## src/rtl/ecp5_pll_phase_ctrl.sv

```systemverilog
// rtl/ecp5_pll_phase_ctrl.sv - ECP5 EHXPLLL dynamic phase-shift sequencer
//
// Purpose:
//   Takes one phase-move request (output select, direction, step count) over
//   a valid/ready handshake. It drives the PLL PHASESEL/PHASEDIR pins and
//   emits spaced active-low PHASESTEP pulses, then one PHASELOADREG pulse.
//   It then waits for the PLL to re-lock and reports done, with err set on a
//   lock timeout. The block runs on the PLL reference clock.
//
// Ports:
//   i_clk                 reference clock
//   i_rst_n               asynchronous active-low reset
//   i_req_valid           request valid
//   o_req_ready           high only while idle
//   i_req_sel[1:0]        PLL output to shift (0=CLKOP .. 3=CLKOS3)
//   i_req_dir             shift direction, forwarded to PHASEDIR
//   i_req_steps[STEP_W-1:0] number of PHASESTEP pulses
//   o_busy                high whenever a request is in progress
//   o_done                one-cycle completion pulse
//   o_err                 lock timeout flag, valid with o_done, held until next accept
//   o_lock_lost           sticky: synced lock fell while idle
//   i_pll_locked          PLL LOCK, asynchronous to i_clk
//   o_pll_phasesel[1:0]   to PHASESEL
//   o_pll_phasedir        to PHASEDIR
//   o_pll_phasestep       to PHASESTEP, idle high
//   o_pll_phaseloadreg    to PHASELOADREG, idle high

module ecp5_pll_phase_ctrl #(
  parameter int STEP_W      = 4,
  parameter int SETUP_CYC   = 4,
  parameter int PULSE_CYC   = 4,
  parameter int GAP_CYC     = 4,
  parameter int LOCK_CYC    = 16,
  parameter int TIMEOUT_CYC = 4096
) (
  input  logic              i_clk,
  input  logic              i_rst_n,
  input  logic              i_req_valid,
  output logic              o_req_ready,
  input  logic [1:0]        i_req_sel,
  input  logic              i_req_dir,
  input  logic [STEP_W-1:0] i_req_steps,
  output logic              o_busy,
  output logic              o_done,
  output logic              o_err,
  output logic              o_lock_lost,
  input  logic              i_pll_locked,
  output logic [1:0]        o_pll_phasesel,
  output logic              o_pll_phasedir,
  output logic              o_pll_phasestep,
  output logic              o_pll_phaseloadreg
);

  localparam logic [2:0] S_IDLE      = 3'd0;
  localparam logic [2:0] S_SETUP     = 3'd1;
  localparam logic [2:0] S_STEP_LO   = 3'd2;
  localparam logic [2:0] S_STEP_HI   = 3'd3;
  localparam logic [2:0] S_LOAD_LO   = 3'd4;
  localparam logic [2:0] S_LOAD_HI   = 3'd5;
  localparam logic [2:0] S_LOCK_WAIT = 3'd6;
  localparam logic [2:0] S_DONE      = 3'd7;

  localparam int RUN_W = $clog2(LOCK_CYC + 1);
  localparam int TMO_W = $clog2(TIMEOUT_CYC + 1);

  // Phase counters are loaded with N-1 and leave their state on reaching 0.
  localparam logic [7:0] SETUP_LD = 8'(SETUP_CYC - 1);
  localparam logic [7:0] PULSE_LD = 8'(PULSE_CYC - 1);
  localparam logic [7:0] GAP_LD   = 8'(GAP_CYC - 1);

  localparam logic [RUN_W-1:0]  RUN_DONE = RUN_W'(LOCK_CYC);
  // The done/err outputs trail the DONE state by one register stage, so the
  // timeout leaves LOCK_WAIT one cycle early. That way done is seen exactly
  // TIMEOUT_CYC cycles after LOCK_WAIT was entered.
  localparam logic [TMO_W-1:0]  TMO_LAST = TMO_W'(TIMEOUT_CYC - 2);

  localparam logic [STEP_W-1:0] STEP_ONE = STEP_W'(1);
  localparam logic [RUN_W-1:0]  RUN_ONE  = RUN_W'(1);
  localparam logic [TMO_W-1:0]  TMO_ONE  = TMO_W'(1);

  logic [2:0]        r_state;
  logic [7:0]        r_cnt;
  logic [STEP_W-1:0] r_rem;
  logic [RUN_W-1:0]  r_run;
  logic [TMO_W-1:0]  r_tmo;
  logic              r_err_pend;
  logic              r_lk_meta;
  logic              r_lk;
  logic              r_lk_d;

  logic [2:0]        w_state_nxt;
  logic [7:0]        w_cnt_nxt;
  logic [STEP_W-1:0] w_rem_nxt;
  logic [STEP_W-1:0] w_rem_dec;
  logic [RUN_W-1:0]  w_run_nxt;
  logic [TMO_W-1:0]  w_tmo_nxt;
  logic              w_err_nxt;
  logic              w_accept;
  logic              w_lk_fall;

  assign w_accept  = i_req_valid && (r_state == S_IDLE);
  assign w_rem_dec = r_rem - STEP_ONE;
  assign w_lk_fall = r_lk_d && !r_lk;

  always_comb begin
    w_state_nxt = r_state;
    w_cnt_nxt   = r_cnt;
    w_rem_nxt   = r_rem;
    w_run_nxt   = r_run;
    w_tmo_nxt   = r_tmo;
    w_err_nxt   = r_err_pend;
    case (r_state)
      S_IDLE: begin
        if (w_accept) begin
          w_state_nxt = S_SETUP;
          w_cnt_nxt   = SETUP_LD;
          w_rem_nxt   = i_req_steps;
        end
      end
      S_SETUP: begin
        if (r_cnt == 8'd0) begin
          w_state_nxt = (r_rem != '0) ? S_STEP_LO : S_LOAD_LO;
          w_cnt_nxt   = PULSE_LD;
        end else begin
          w_cnt_nxt = r_cnt - 8'd1;
        end
      end
      S_STEP_LO: begin
        if (r_cnt == 8'd0) begin
          w_state_nxt = S_STEP_HI;
          w_cnt_nxt   = GAP_LD;
        end else begin
          w_cnt_nxt = r_cnt - 8'd1;
        end
      end
      S_STEP_HI: begin
        if (r_cnt == 8'd0) begin
          // Count down only here, so the maximum step count never wraps.
          w_rem_nxt   = w_rem_dec;
          w_state_nxt = (w_rem_dec != '0) ? S_STEP_LO : S_LOAD_LO;
          w_cnt_nxt   = PULSE_LD;
        end else begin
          w_cnt_nxt = r_cnt - 8'd1;
        end
      end
      S_LOAD_LO: begin
        if (r_cnt == 8'd0) begin
          w_state_nxt = S_LOAD_HI;
          w_cnt_nxt   = GAP_LD;
        end else begin
          w_cnt_nxt = r_cnt - 8'd1;
        end
      end
      S_LOAD_HI: begin
        if (r_cnt == 8'd0) begin
          w_state_nxt = S_LOCK_WAIT;
          w_run_nxt   = '0;
          w_tmo_nxt   = '0;
        end else begin
          w_cnt_nxt = r_cnt - 8'd1;
        end
      end
      S_LOCK_WAIT: begin
        // Success is tested first, so it wins a tie with the timeout.
        if (r_run == RUN_DONE) begin
          w_state_nxt = S_DONE;
          w_err_nxt   = 1'b0;
        end else if (r_tmo == TMO_LAST) begin
          w_state_nxt = S_DONE;
          w_err_nxt   = 1'b1;
        end else begin
          w_run_nxt = r_lk ? (r_run + RUN_ONE) : '0;
          w_tmo_nxt = r_tmo + TMO_ONE;
        end
      end
      S_DONE: begin
        w_state_nxt = S_IDLE;
      end
      default: begin
        w_state_nxt = S_IDLE;
      end
    endcase
  end

  always_ff @(posedge i_clk or negedge i_rst_n) begin
    if (!i_rst_n) begin
      r_state            <= S_IDLE;
      r_cnt              <= 8'd0;
      r_rem              <= '0;
      r_run              <= '0;
      r_tmo              <= '0;
      r_err_pend         <= 1'b0;
      r_lk_meta          <= 1'b0;
      r_lk               <= 1'b0;
      r_lk_d             <= 1'b0;
      o_req_ready        <= 1'b1;
      o_busy             <= 1'b0;
      o_done             <= 1'b0;
      o_err              <= 1'b0;
      o_lock_lost        <= 1'b0;
      o_pll_phasesel     <= 2'd0;
      o_pll_phasedir     <= 1'b1;
      o_pll_phasestep    <= 1'b1;
      o_pll_phaseloadreg <= 1'b1;
    end else begin
      r_state    <= w_state_nxt;
      r_cnt      <= w_cnt_nxt;
      r_rem      <= w_rem_nxt;
      r_run      <= w_run_nxt;
      r_tmo      <= w_tmo_nxt;
      r_err_pend <= w_err_nxt;

      r_lk_meta <= i_pll_locked;
      r_lk      <= r_lk_meta;
      r_lk_d    <= r_lk;

      // ready/busy follow the next state so that no cycle is left with
      // neither of them asserted.
      o_req_ready <= (w_state_nxt == S_IDLE);
      o_busy      <= (w_state_nxt != S_IDLE);
      o_done      <= (r_state == S_DONE);

      if (w_accept) begin
        o_err <= 1'b0;
      end else if (r_state == S_DONE) begin
        o_err <= r_err_pend;
      end

      // The clear on accept wins over a lock fall on the same cycle.
      if (w_accept) begin
        o_lock_lost <= 1'b0;
      end else if ((r_state == S_IDLE) && w_lk_fall) begin
        o_lock_lost <= 1'b1;
      end

      // sel/dir stay latched from accept until the next accept.
      if (w_accept) begin
        o_pll_phasesel <= i_req_sel;
        o_pll_phasedir <= i_req_dir;
      end

      o_pll_phasestep    <= (r_state != S_STEP_LO);
      o_pll_phaseloadreg <= (r_state != S_LOAD_LO);
    end
  end

endmodule

```

## config.mk

```make
export PLATFORM = ihp-sg13g2
export DESIGN_NAME = ecp5_pll_phase_ctrl
export DESIGN_NICKNAME = d
export VERILOG_FILES = /design/src/rtl/ecp5_pll_phase_ctrl.sv
export SDC_FILE = /design/constraint.sdc
export NUM_CORES = 1
export LEC_CHECK = 0
export ABC_AREA = 1
export BUFFER_PORTS_ARGS = -buffer_cell sg13g2_buf_2
export CORE_MARGIN = 22
export CORE_UTILIZATION = 40
export CTS_BUF_LIST = sg13g2_buf_4
export DETAILED_ROUTE_END_ITERATION = 12
export GPL_TIMING_DRIVEN = 1
export REMOVE_ABC_BUFFERS = 1
export SLEW_MARGIN = 10
export SYNTH_ARGS = -nofsm -noshare
export SYNTH_HDL_FRONTEND = slang
export SYNTH_SLANG_ARGS = --single-unit
export TNS_END_PERCENT = 20
```

## constraint.sdc

```tcl
create_clock -name i_clk -period 1.3 [get_ports i_clk]
set_clock_uncertainty 0.15 [all_clocks]
set_input_delay 0.13 -clock i_clk [delete_from_list [all_inputs] [get_ports i_clk]]
set_output_delay 0.13 -clock i_clk [all_outputs]
set_load 0.02 [all_outputs]
```

Word-level counts from Yosys, hierarchy flattened
Cells that the tools add are included.
{ "totals": {"reg_bits": 47, "latch_bits": 0, "ramBits": 0, "romBits": 0, "in_bits": 11, "out_inout_bits": 10, "mem_count": 0} }
{ "op_classes": {"add_sub_neg": 4, "n_mul": 0, "div": 0, "n_lt_le_gt_ge": 0, "eq_ne": 17, "shift": 0, "mux": 33, "n_bitwise": 0, "reduce_logical": 21} }
{ "ops": {"columns": ["op", "n"], "rows": [
  ["$mux 13", 3],
  ["$mux 3", 10],
  ["$pmux 13 s2", 1],
  ["$mux 8", 3],
  ["$pmux 3 s8", 1],
  ["$pmux 8 s3", 1],
  ["$mux 5", 4],
  ["$add 13x1->13 const B", 1],
  ["$eq 13x12->1 const B", 1],
  ["$eq 3x3->1 const B", 4],
  ["$ne 2x2->1 const B", 6],
  ["$pmux 5 s2", 1],
  ["$reduce_bool 2->1", 5],
  ["$logic_not 8->1", 1],
  ["$mux 4", 2],
  ["$pmux 4 s2", 1],
  ["$reduce_bool 4->1", 2],
  ["$sub 8x1->8 const B", 1],
  ["$eq 3x2->1 const B", 2],
  ["$logic_not 3->1", 2],
  ["$mux 1", 6],
  ["$reduce_and 3->1", 2],
  ["$reduce_bool 3->1", 2],
  ["$add 5x1->5 const B", 1],
  ["other kinds (10)", 12]
]} }

Logic depth before layout (Yosys ltp)
Gate-level depths: netlist of run 1.
{ "logic_depth": {"depth_word": 6, "depth_mapped": 11, "mapped_depth_nobuf": 10} }

Least setup slack after synthesis of run 1
No wires, ideal clock.
{ "synth_path": {"path_type": "register to register", "from": "register r_cnt[0]", "to": "register r_tmo[9]", "setup_ns": 0.128, "arrival_time_ns": 1.077, "t_required_ns": 1.022, "slack_ns": -0.055, "path_stages_with_launch": 11, "n_path_buf": 1, "synth_period_minus_slack_ns": 1.355, "path_cell_list": "dfrbpq_1 > nor2_2 > nand3_1 > nor3_2 > nand2_2 > nor2_2 > nand2_2 > nand2_2 > inv_4 > buf_8 > o21ai_1"} }
{ "synth_between": {"elab_chain_len": 3} }
{ "synth_lines": {"columns": ["element", "line", "text"], "rows": [
  ["from (decl)", "82", "logic [7:0] r_cnt;"],
  ["from (signal assigned)", "207", "r_cnt <= w_cnt_nxt;"],
  ["$logic_not 8->1", "155", "if (r_cnt == 8'd0) begin"],
  ["$ne 2x2->1 (no source line)", null, null],
  ["$reduce_and 4->1 (no source line)", null, null],
  ["to (signal assigned)", "210", "r_tmo <= w_tmo_nxt;"],
  ["to (decl)", "85", "logic [TMO_W-1:0] r_tmo;"]
]} }
No other way between the ends.
A chain may end at the register's enable or synchronous reset.

Worst setup path in the final report of run 1
{ "layout_path": {"from": "register r_cnt[1]", "to": "register o_req_ready"} }
{ "layout_between": {"elab_chain_len": 4, "elab_cells_between_ends": 8} }
{ "layout_lines": {"columns": ["element", "line", "text"], "rows": [
  ["$logic_not 8->1 (*)", null, null],
  ["$mux 3 (on tied branches)", null, null],
  ["$pmux 3 s8 (*)", "112", "case (r_state)"],
  ["$logic_not 3->1 (*)", "219", "o_req_ready <= (w_state_nxt == S_IDLE);"],
  ["to (signal assigned)", "219", null],
  ["to (decl)", "39", "output logic o_req_ready,"]
]} }
Mark *: on every way between the ends. The rest lies on a longest branch, timed or not.

==> results of run 1 <==
-- cell usage after synthesis --
cell and count:
nor3_2 1, inv_1 40, or2_1 1, nand2_2 3, mux2_1 2, nor3_1 12
inv_2 1, buf_2 1, o21ai_1 32, buf_8 3, xnor2_1 9, dfrbpq_1 47
nor2_1 33, xor2_1 1, inv_4 1, nand3b_1 2, nand4_1 1, nor2b_2 1
nor2b_1 2, nand3_1 17, nand2b_1 5, nand2_1 61, nor2_2 4, a21oi_1 25
-- critical path: stages (launching register included) --
cell	delay, ps
dfrbpq_2	190
nor2_2	60
buf_1	80
buf_1	80
nand4_1	170
nor3_2	120
nand3_1	100
nand2_1	50
nand2_1	60
nor2b_2	80
nand2_1	60
-- registers in the layout (all words and copies together) (netlist names) --
register            cells
o_busy                  1
o_done                  1
o_err                   1
o_lock_lost             1
o_pll_phasedir          1
o_pll_phaseloadreg      1
o_pll_phasesel          2
o_pll_phasestep         1
o_req_ready             1
r_cnt                   8
r_err_pend              1
r_lk                    1
r_lk_d                  1
r_lk_meta               1
r_rem                   4
r_run                   5
r_state                 3
r_tmo                  13
-- power by group through the flow --
| stage | Combinational (W) | Sequential (W) | Clock (W) |
|---|---|---|---|
| floorplan | 0.00000644 | 0.00196 | 0 |
| global placement | 0.0000514 | 0.00196 | 0 |
| detailed placement | 0.0000521 | 0.00196 | 0 |
| CTS | 0.0000666 | 0.00193 | 0.000586 |
| global route | 0.0000715 | 0.00193 | 0.000630 |
| finish | 0.0000654 | 0.00193 | 0.000565 |
-- per-stage QoR --
step	std cells	hold WS, ps
floorplan	301	12.23
global placement	367	35.73
detailed placement	367	36.14
CTS	390	10.55
global route	393	26.83
finish	393	24.14
-- cell type report --
class | instances | area share [%]
sequential | 47 | 42.52
timing repair buffer | 82 | 15.07
multi-input combinational | 212 | 35.49
inverter | 42 | 4.419
clock buffer | 9 | 2.410
clock inverter | 1 | 0.1004
-- metal layers --
metal	global-route usage [%]	up-vias
Metal1	-	1201
Metal2	12.07	918
Metal3	7.562	11
Metal4	0	0
Metal5	0	-
-- kinds of logic after synthesis --
group	share of synthesized area [%]
buffers and inverters	7.053
DFF	51.44
AOI/OAI and AO/OA	11.55
xor gates and xnor gates	3.243
muxes	0.8107
and+or+nand+nor	25.90
-- path summary, 6_finish.rpt --
kind | cells after the start | to | slack (ps) | from
min in group asynchronous | 2 | r_lk_meta | 320 | i_rst_n
worst min-delay path | 5 | r_rem[3] | 20 | i_req_steps[3]
worst max register to register | 10 | o_req_ready | -20 | r_cnt[1]
worst max-delay path | 10 | o_req_ready | -20 | r_cnt[1]
worst min register to register | 0 | r_lk | 50 | r_lk_meta
max in group asynchronous | 4 | r_rem[3] | 330 | i_rst_n
-- what timing repair did --
action,4_1_cts,5_1_grt
setup buffers,5,3
cloned,0,0
setup endpoints to repair,23,34
hold endpoints to repair,9,0
hold buffers,8,0
gates resized for setup,8,17
pin swaps,9,8
==> flow_summary.json, run 1 <==
{
  "multi_input_area_um2": 1923,
  "drc": 0,
  "violations": "negative setup slack",
  "hold_viol": 0,
  "vias_per_cell": 5.420,
  "gp_congestion": 0.4720,
  "seq_area_um2": 2304,
  "layout_common_cells": "58 x nand2_1, 46 x dfrbpq_1, 41 x buf_1, 39 x inv_1, 32 x o21ai_1",
  "run_status": "complete, but fails checks",
  "drive_gt1_share_pct": 17.81,
  "numCtsBuffers": 9,
  "switchingPower_w": 0.0003442,
  "cap_violations": 0,
  "cp_data_required_time_ps": 1260,
  "grt_first_pass_wirelength_um": 12100,
  "cts_root_buffer": "buf_4",
  "yosys.area.top_type": "dfrbpq_1",
  "metal4_length_um": 40,
  "utilization_pct": 50.29,
  "critical_path_class": "register to register",
  "min_period_over_period_pct": 101.5,
  "wl_per_cell_um": 18.87,
  "dieWidth_um": 149.8,
  "post-route-worst-setup-slack_ps": -19.62,
  "drt_iter0_markers": 90,
  "maxUsedRoutingLayer": "Metal4",
  "die_h_um": 149.8,
  "stdcell_area_um2": 5420,
  "start_util_pct": 41.53,
  "power_w": 0.002565,
  "share_seq_of_total_power_pct": 75.4,
  "worstSetupEndpointType": "register",
  "min_path_type": "input port to register",
  "grt_pass1_vias": 2140,
  "grt_overflow": 0,
  "final_nets": 405,
  "insertedDiodeCount": 0,
  "wl_metal2_um": 4357,
  "clkSinkCount": 47,
  "p_leak_nw": 360.5,
  "p_int_w": 0.002220,
  "drv_fanout": 0,
  "worst_setup_path_start_kind": "register",
  "syn_to_final_growth_pct": 21.08,
  "ir_worst_vdd_uv": 4034,
  "path_clk_slew_ps": 50,
  "rsz0062_at_grt": "yes",
  "pre_cts_slack_ps": -50.24,
  "max_freq_mhz": 757.8,
  "powerDensity_nw_per_um2": 473.2,
  "fin_crit_ps": 1320,
  "tritoncts": "done",
  "syn_area_per_cell_um2": 14.68,
  "dpl.hpwl_um": 5498,
  "worst_ep_arrival_time_ps": 1280,
  "fillers": 636,
  "clkPwrFrac_pct": 22.0,
  "die-area_um2": 22440,
  "num_rows": 27,
  "dpl-instance-area_um2": 4970,
  "portBuffers": 20,
  "synth_warnings": 1,
  "swShare_pct": 13.42,
  "seq_area_frac_synth_pct": 51.44,
  "htreeDepth": 3,
  "wl_um": 7414,
  "antenna_left": 0,
  "yosys-top-cells-area": "dfrbpq_1 51%, nand2_1 9.9%, o21ai_1 6.5%",
  "combPwrFrac_pct": 2.6,
  "synth_cell_types": 24,
  "timing.slew.headroom_pct": 89.51,
  "critical_path.max_fanout": 3,
  "first_pass_iters": 4,
  "synth_top_area_share_pct": 51.44,
  "syn-instance-count": 305,
  "grt_max_degree": 9,
  "worst_pin_slew_ps": 263.0,
  "n_tap_cell": 0,
  "vias": 2130,
  "fin_setup_tns_ps": -110.8,
  "ctsLongestPathBuffers": 2,
  "clock_latency_ps": 230,
  "core_um2": 10780,
  "layout_commonest_cell": "nand2_1",
  "grt_antenna_before_repair": 0,
  "setup_viol": 12,
  "pin_count": 21,
  "synth_area_um2": 4476,
  "track_usage_pct": 4.769,
  "metal3WireLength_um": 3016,
  "maxSlewViolCount": 0,
  "synth-seq-cells": 47
}
No activity file was read; power rests on OpenSTA's default activity.
==> run 2: changes to the inputs <==
--- a/config.mk
+++ b/config.mk
@@ -9,5 +9,5 @@
 export BUFFER_PORTS_ARGS = -buffer_cell sg13g2_buf_2
 export CORE_MARGIN = 22
-export CORE_UTILIZATION = 40
+export CORE_UTILIZATION = 30
 export CTS_BUF_LIST = sg13g2_buf_4
 export DETAILED_ROUTE_END_ITERATION = 12
==> constraint.sdc (replaced) <==
create_clock -name i_clk -period 1.3 [get_ports i_clk]
set_clock_uncertainty 0.15 [all_clocks]
set_input_delay 0.195 -clock i_clk [delete_from_list [all_inputs] [get_ports i_clk]]
set_output_delay 0.195 -clock i_clk [all_outputs]
set_load 0.02 [all_outputs]
==> run 2 against run 1 <==
The flow still finishes with violations (negative setup slack). Cell count increased by 2.3%. Critical path depth unchanged. Core utilization decreased by 14 points. Wire length increased by 0.49%. Sequential share of layout area about the same. Setup slack got worse by 72 ps. Sequential power about the same. Die area increased by 23%. Hold slack about the same. Critical endpoint is now r_cnt[0]. Highest routed layer is now Metal5.
==> flow_summary.json, run 2 (synthesized netlist as in run 1, its figures left out) <==
{
  "critical_path_class": "register to register",
  "syn_to_final_growth_pct": 21.04,
  "drc": 0,
  "swShare_pct": 13.41,
  "busiest_layer": "Metal2",
  "multi_input_area_um2": 1932,
  "cap_violations": 0,
  "layout_commonest_cell": "nand2_1",
  "vias": 2156,
  "maxSlewViolCount": 0,
  "ir_worst_vdd_uv": 4395,
  "clock_latency_ps": 230,
  "critical_path.max_fanout": 8,
  "grt_pass1_vias": 2195,
  "worst_pin_slew_ps": 241.7,
  "htreeDepth": 3,
  "dpl.hpwl_um": 5585,
  "metal4_length_um": 152,
  "core_um2": 14750,
  "combPwrFrac_pct": 2.3,
  "top_register": "r_tmo",
  "pin_count": 21,
  "worstSetupEndpointType": "register",
  "stdcell_area_um2": 5418,
  "grtUsagemetal3_pct": 5.776,
  "dpl-instance-area_um2": 4997,
  "portBuffers": 20,
  "drive_gt1_share_pct": 17.91,
  "grt_first_pass_wirelength_um": 12180,
  "metal3WireLength_um": 3068,
  "fin_setup_tns_ps": -1094,
  "num_rows": 32,
  "tritoncts": "done",
  "share_seq_of_total_power_pct": 75.6,
  "path_clk_slew_ps": 50,
  "grt_antenna_before_repair": 0,
  "violations": "negative setup slack",
  "start_util_pct": 30.35,
  "min_period_over_period_pct": 107.0,
  "cts_root_buffer": "buf_4",
  "largest_reg_flops": 13,
  "fillers": 970,
  "ctsLongestPathBuffers": 2,
  "worst_setup_path_start_kind": "register",
  "run_status": "complete, but fails checks",
  "drt_iter0_markers": 90,
  "seq_area_um2": 2302,
  "top_regs": "r_tmo: 13 flops, r_cnt: 8 flops, r_run: 5 flops",
  "dieWidth_um": 166.2,
  "timing.slew.headroom_pct": 90.36,
  "cp_data_required_time_ps": 1260,
  "layout_common_cells": "58 x nand2_1, 51 x buf_1, 47 x dfrbpq_1, 41 x inv_1",
  "wl_metal2_um": 4226,
  "numCtsBuffers": 9,
  "min_path_type": "input port to async pin",
  "insertedDiodeCount": 0,
  "post-route-worst-setup-slack_ps": -91.64,
  "hold_viol": 0,
  "die-area_um2": 27610,
  "final_nets": 414,
  "fin_crit_ps": 1392,
  "clkSinkCount": 47,
  "grt_overflow": 0,
  "drv_fanout": 0,
  "rr_worst_depth": 10,
  "first_pass_iters": 4,
  "grt_use_metal2_pct": 9.705,
  "gp_congestion": 0.4803,
  "powerDensity_nw_per_um2": 471.9,
  "antenna_left": 0,
  "use_metal4_pct": 0,
  "p_leak_nw": 601.6,
  "rsz0062_at_grt": "yes",
  "wl_um": 7450,
  "switchingPower_w": 0.0003430,
  "grt_max_degree": 9,
  "clkPwrFrac_pct": 22.1,
  "setup_viol": 28,
  "vias_per_cell": 5.363,
  "wl_per_cell_um": 18.53,
  "max_freq_mhz": 718.6,
  "die_h_um": 166.2,
  "worst_ep_arrival_time_ps": 1350,
  "n_tap_cell": 0,
  "track_usage_pct": 3.753,
  "p_int_w": 0.002213
}
## run 2: changes by cell type in the layout (fill, tap and decap cells not counted), moves of 2 or more
cell / delta
buf_1: +10
buf_4: -2
inv_1: +2
buf_2: +7
buf_8: -2
inv_2: -2
dlygate4sd3_1: -4
## run 2: stage by stage
step                hold slack (ps)  worst slack [ps]  instances  total power (W)  util [%]
floorplan                     33.58            -145.3        301         0.001968         -
global placement              44.05            -15.89        374         0.002010     33.88
detailed placement            39.78            -65.21        374         0.002011     33.88
CTS                           16.59            -57.27        399         0.002584     36.04
global route                  2.325            -160.5        402         0.002640     36.74
finish                        24.50            -91.64        402         0.002557     36.74
## run 2: critical path, stage by stage, from the launching register on
cell      delay, ps
dfrbpq_1        190
nor2_2           70
nand3_1         120
nor3_2          140
nand3_1         130
buf_2           120
nor2b_2          70
nor2_2           70
buf_8           100
o21ai_1          40
o21ai_1          70
## run 2: final cells by class
type	instances	share of cell area, %
clock inverter	1	0.1005
clock buffer	9	2.411
sequential	47	42.50
multi-input combinational	212	35.67
timing repair buffer	91	14.97
inverter	42	4.354
## run 2: path summary, 6_finish.rpt
path	start	end	slack, ps
min	i_rst_n	r_tmo[3]	20
max in group asynchronous	i_rst_n	r_rem[2]	600
min in group i_clk	i_req_steps[2]	r_rem[2]	30
max reg2reg	r_cnt[0]	r_cnt[0]	-90
min reg2reg	r_lk_meta	r_lk	50
max	r_cnt[0]	r_cnt[0]	-90
## run 2: timing repair
| item | 4_1_cts | 5_1_grt |
|---|---|---|
| hold endpoints to repair | 4 | 0 |
| pin swaps | 6 | 8 |
| endpoints found under the setup margin | 19 | 36 |
| setup buffers | 11 | 6 |
| gates resized for setup | 8 | 17 |
| hold buffers | 4 | 0 |
## run 2: power by group through the flow
stage	clock, W	sequential, W	combinational (W)
after floorplan	0	0.00196	0.00000644
after global placement	0	0.00196	0.0000521
after detailed placement	0	0.00196	0.0000529
after CTS	0.000592	0.00193	0.0000602
after global routing	0.000646	0.00193	0.0000642
final	0.000565	0.00193	0.0000587
## run 2: metal layers
layer	part of all wire [%]	vias to the layer above
Metal5	0.013	-
Metal4	2.0	2
Metal3	41	29
Metal2	57	914
Metal1	-	1211
==> run 3: changes to the inputs <==
- CTS_BUF_LIST: sg13g2_buf_4 -> sg13g2_buf_16
- CTS_CLUSTER_SIZE: default -> 6
==> run 3 against run 2 <==
The flow still finishes with violations (negative setup slack). Setup slack gained 8.3 ps. Register-to-register slack barely moved. Sequential share of layout area is 1.7 points lower. Wire length fell by 0.43%. Sequential power about the same. Sequential cell count unchanged. Via count shrank 0.19%. Critical path depth stayed put. Largest power group unchanged.
==> flow_summary.json, run 3 (synthesized netlist as in run 1, its figures left out) <==
{
  "run_status": "complete, but fails checks",
  "violations": "negative setup slack",
  "grt_pass1_vias": 2194,
  "utilization_pct": 38.23,
  "post-route-worst-setup-slack_ps": -83.35,
  "clkSinkCount": 47,
  "dpl-instance-area_um2": 4997,
  "track_usage_pct": 3.746,
  "drv_fanout": 0,
  "first_pass_iters": 4,
  "finalNonFillerCells": 399,
  "powerDensity_nw_per_um2": 608.3,
  "gp_congestion": 0.4803,
  "hold_start": "i_req_dir",
  "top_register": "r_tmo",
  "final_nets": 411,
  "cts_root_buffer": "buf_16",
  "worstReg2RegStart": "r_cnt[1]",
  "switchingPower_w": 0.0004593,
  "syn_to_final_growth_pct": 25.94,
  "numCtsBuffers": 9,
  "clock_latency_ps": 160,
  "rsz0062_at_grt": "yes",
  "crit_path_max_incr_delay_ps": 180,
  "drc": 0,
  "setup_viol": 22,
  "layout_commonest_cell": "nand2_1",
  "cap_violations": 0,
  "fin_crit_ps": 1383,
  "top_regs": "r_tmo: 13 flops, r_cnt: 8 flops, r_run: 5 flops",
  "num_rows": 32,
  "n_tap_cell": 0,
  "ir_worst_vdd_uv": 10650,
  "path_clk_slew_ps": 20,
  "combPwrFrac_pct": 1.5,
  "critical_path_class": "register to register",
  "min_path_type": "input port to register",
  "grt_overflow": 0,
  "largest_reg_flops": 13,
  "dpl.hpwl_um": 5585,
  "die_h_um": 166.2,
  "insertedDiodeCount": 0,
  "tritoncts": "done",
  "worstSetupEndpointType": "register",
  "ctsLongestPathBuffers": 2,
  "antenna_left": 0,
  "drt_iter0_markers": 72,
  "grt_first_pass_wirelength_um": 12170,
  "cp_data_required_time_ps": 1190,
  "grt_max_degree": 9,
  "share_seq_of_total_power_pct": 56.7,
  "core_um2": 14750,
  "fin_setup_tns_ps": -879.3,
  "clkPwrFrac_pct": 41.8,
  "hold_viol": 0,
  "critical_path.max_fanout": 8,
  "cp_cell_sequence": "nor2_2 -> nand3_1 -> nor3_2 -> nand3_1 -> buf_2 -> nor2b_2 -> nor2_2 -> buf_8 -> o21ai_1 -> o21ai_1",
  "vias": 2152,
  "htreeDepth": 3,
  "min_period_over_period_pct": 106.4,
  "fin_hold_ws_ps": 13.43,
  "wl_per_cell_um": 18.59,
  "timing.slew.headroom_pct": 90.56,
  "crit_slowest_cell": "dfrbpq_1",
  "drive_gt1_share_pct": 17.54,
  "worst_setup_path_start_kind": "register",
  "die-area_um2": 27610,
  "maxSlewViolCount": 0,
  "worst_ep_arrival_time_ps": 1270,
  "swShare_pct": 13.39,
  "layout_common_cells": "57 x nand2_1, 52 x buf_1, 47 x dfrbpq_1, 41 x inv_1, 32 x o21ai_1",
  "dp.cells": 374,
  "wl_um": 7418,
  "portBuffers": 20,
  "start_util_pct": 30.35,
  "crit_start": "r_cnt[1]",
  "stdcell_area_um2": 5637,
  "p_int_w": 0.002969,
  "vias_per_cell": 5.393,
  "worst_pin_slew_ps": 236.7,
  "pin_count": 21,
  "dieWidth_um": 166.2,
  "p_leak_nw": 596.7,
  "grt_antenna_before_repair": 0,
  "max_freq_mhz": 722.9
}
## run 3: cell count changes in the layout (fill, tap and decap cells not counted), sizes merged
cell and change:
dlygate4sd3 -3
## run 3: power groups by stage
stage                     registers, W  clock network, W   logic [W]
final                          0.00194           0.00143   0.0000530
after global routing           0.00194           0.00151   0.0000586
after CTS                      0.00194           0.00146   0.0000548
after detailed placement       0.00196                 0   0.0000529
after global placement         0.00196                 0   0.0000521
after floorplan                0.00196                 0  0.00000644
## run 3: layout make-up
type / count / area [um2]
fillers: 955 / 9110
flip-flops and latches: 47 / 2302
multi-input cells: 212 / 1925
repair buffers: 88 / 760.2
clock buffers: 9 / 408.2
inverters: 42 / 235.9
clock inverters: 1 / 5.443
## run 3: critical path: cells and delay by family, from the launching register on
family,cells,cell delay [ps]
AOI/OAI and AO/OA,2,110
DFF,1,180
buffers and inverters,2,220
and+or+nand+nor,6,590
## run 3: through the flow
stage	total power [W]	worst slack [ps]
floorplan	0.001968	-145.3
global placement	0.002010	-15.89
detailed placement	0.002011	-65.21
global route	0.003516	-170.3
finish	0.003429	-83.35
CTS	0.003458	-48.20
## run 3: what timing repair did
action,in CTS,in global routing
gates resized for setup,10,13
hold endpoints to repair,1,0
hold buffers,1,0
pin swaps,6,8
endpoints found under the setup margin,16,36
cloned,0,0
setup buffers,11,6
## run 3: per-layer routing
layer   up-vias  wire length [um]  global-route usage [%]
Metal5        -                 0                       0
Metal4        0                95                       0
Metal3       28              3012                   5.850
Metal2      918              4309                   9.575
Metal1     1206                 -                       -
## run 3: path summary, 6_finish.rpt
kind                                       end  slack [ps]  depth (start not counted)
worst max-delay path                  r_cnt[0]         -80                         10
worst min-delay path            o_pll_phasedir          10                          2
worst max register to register        r_cnt[0]         -80                         10
worst min register to register            r_lk          40                          0
max in group asynchronous             r_cnt[7]         540                          3
min in group asynchronous             r_tmo[3]          90                          1
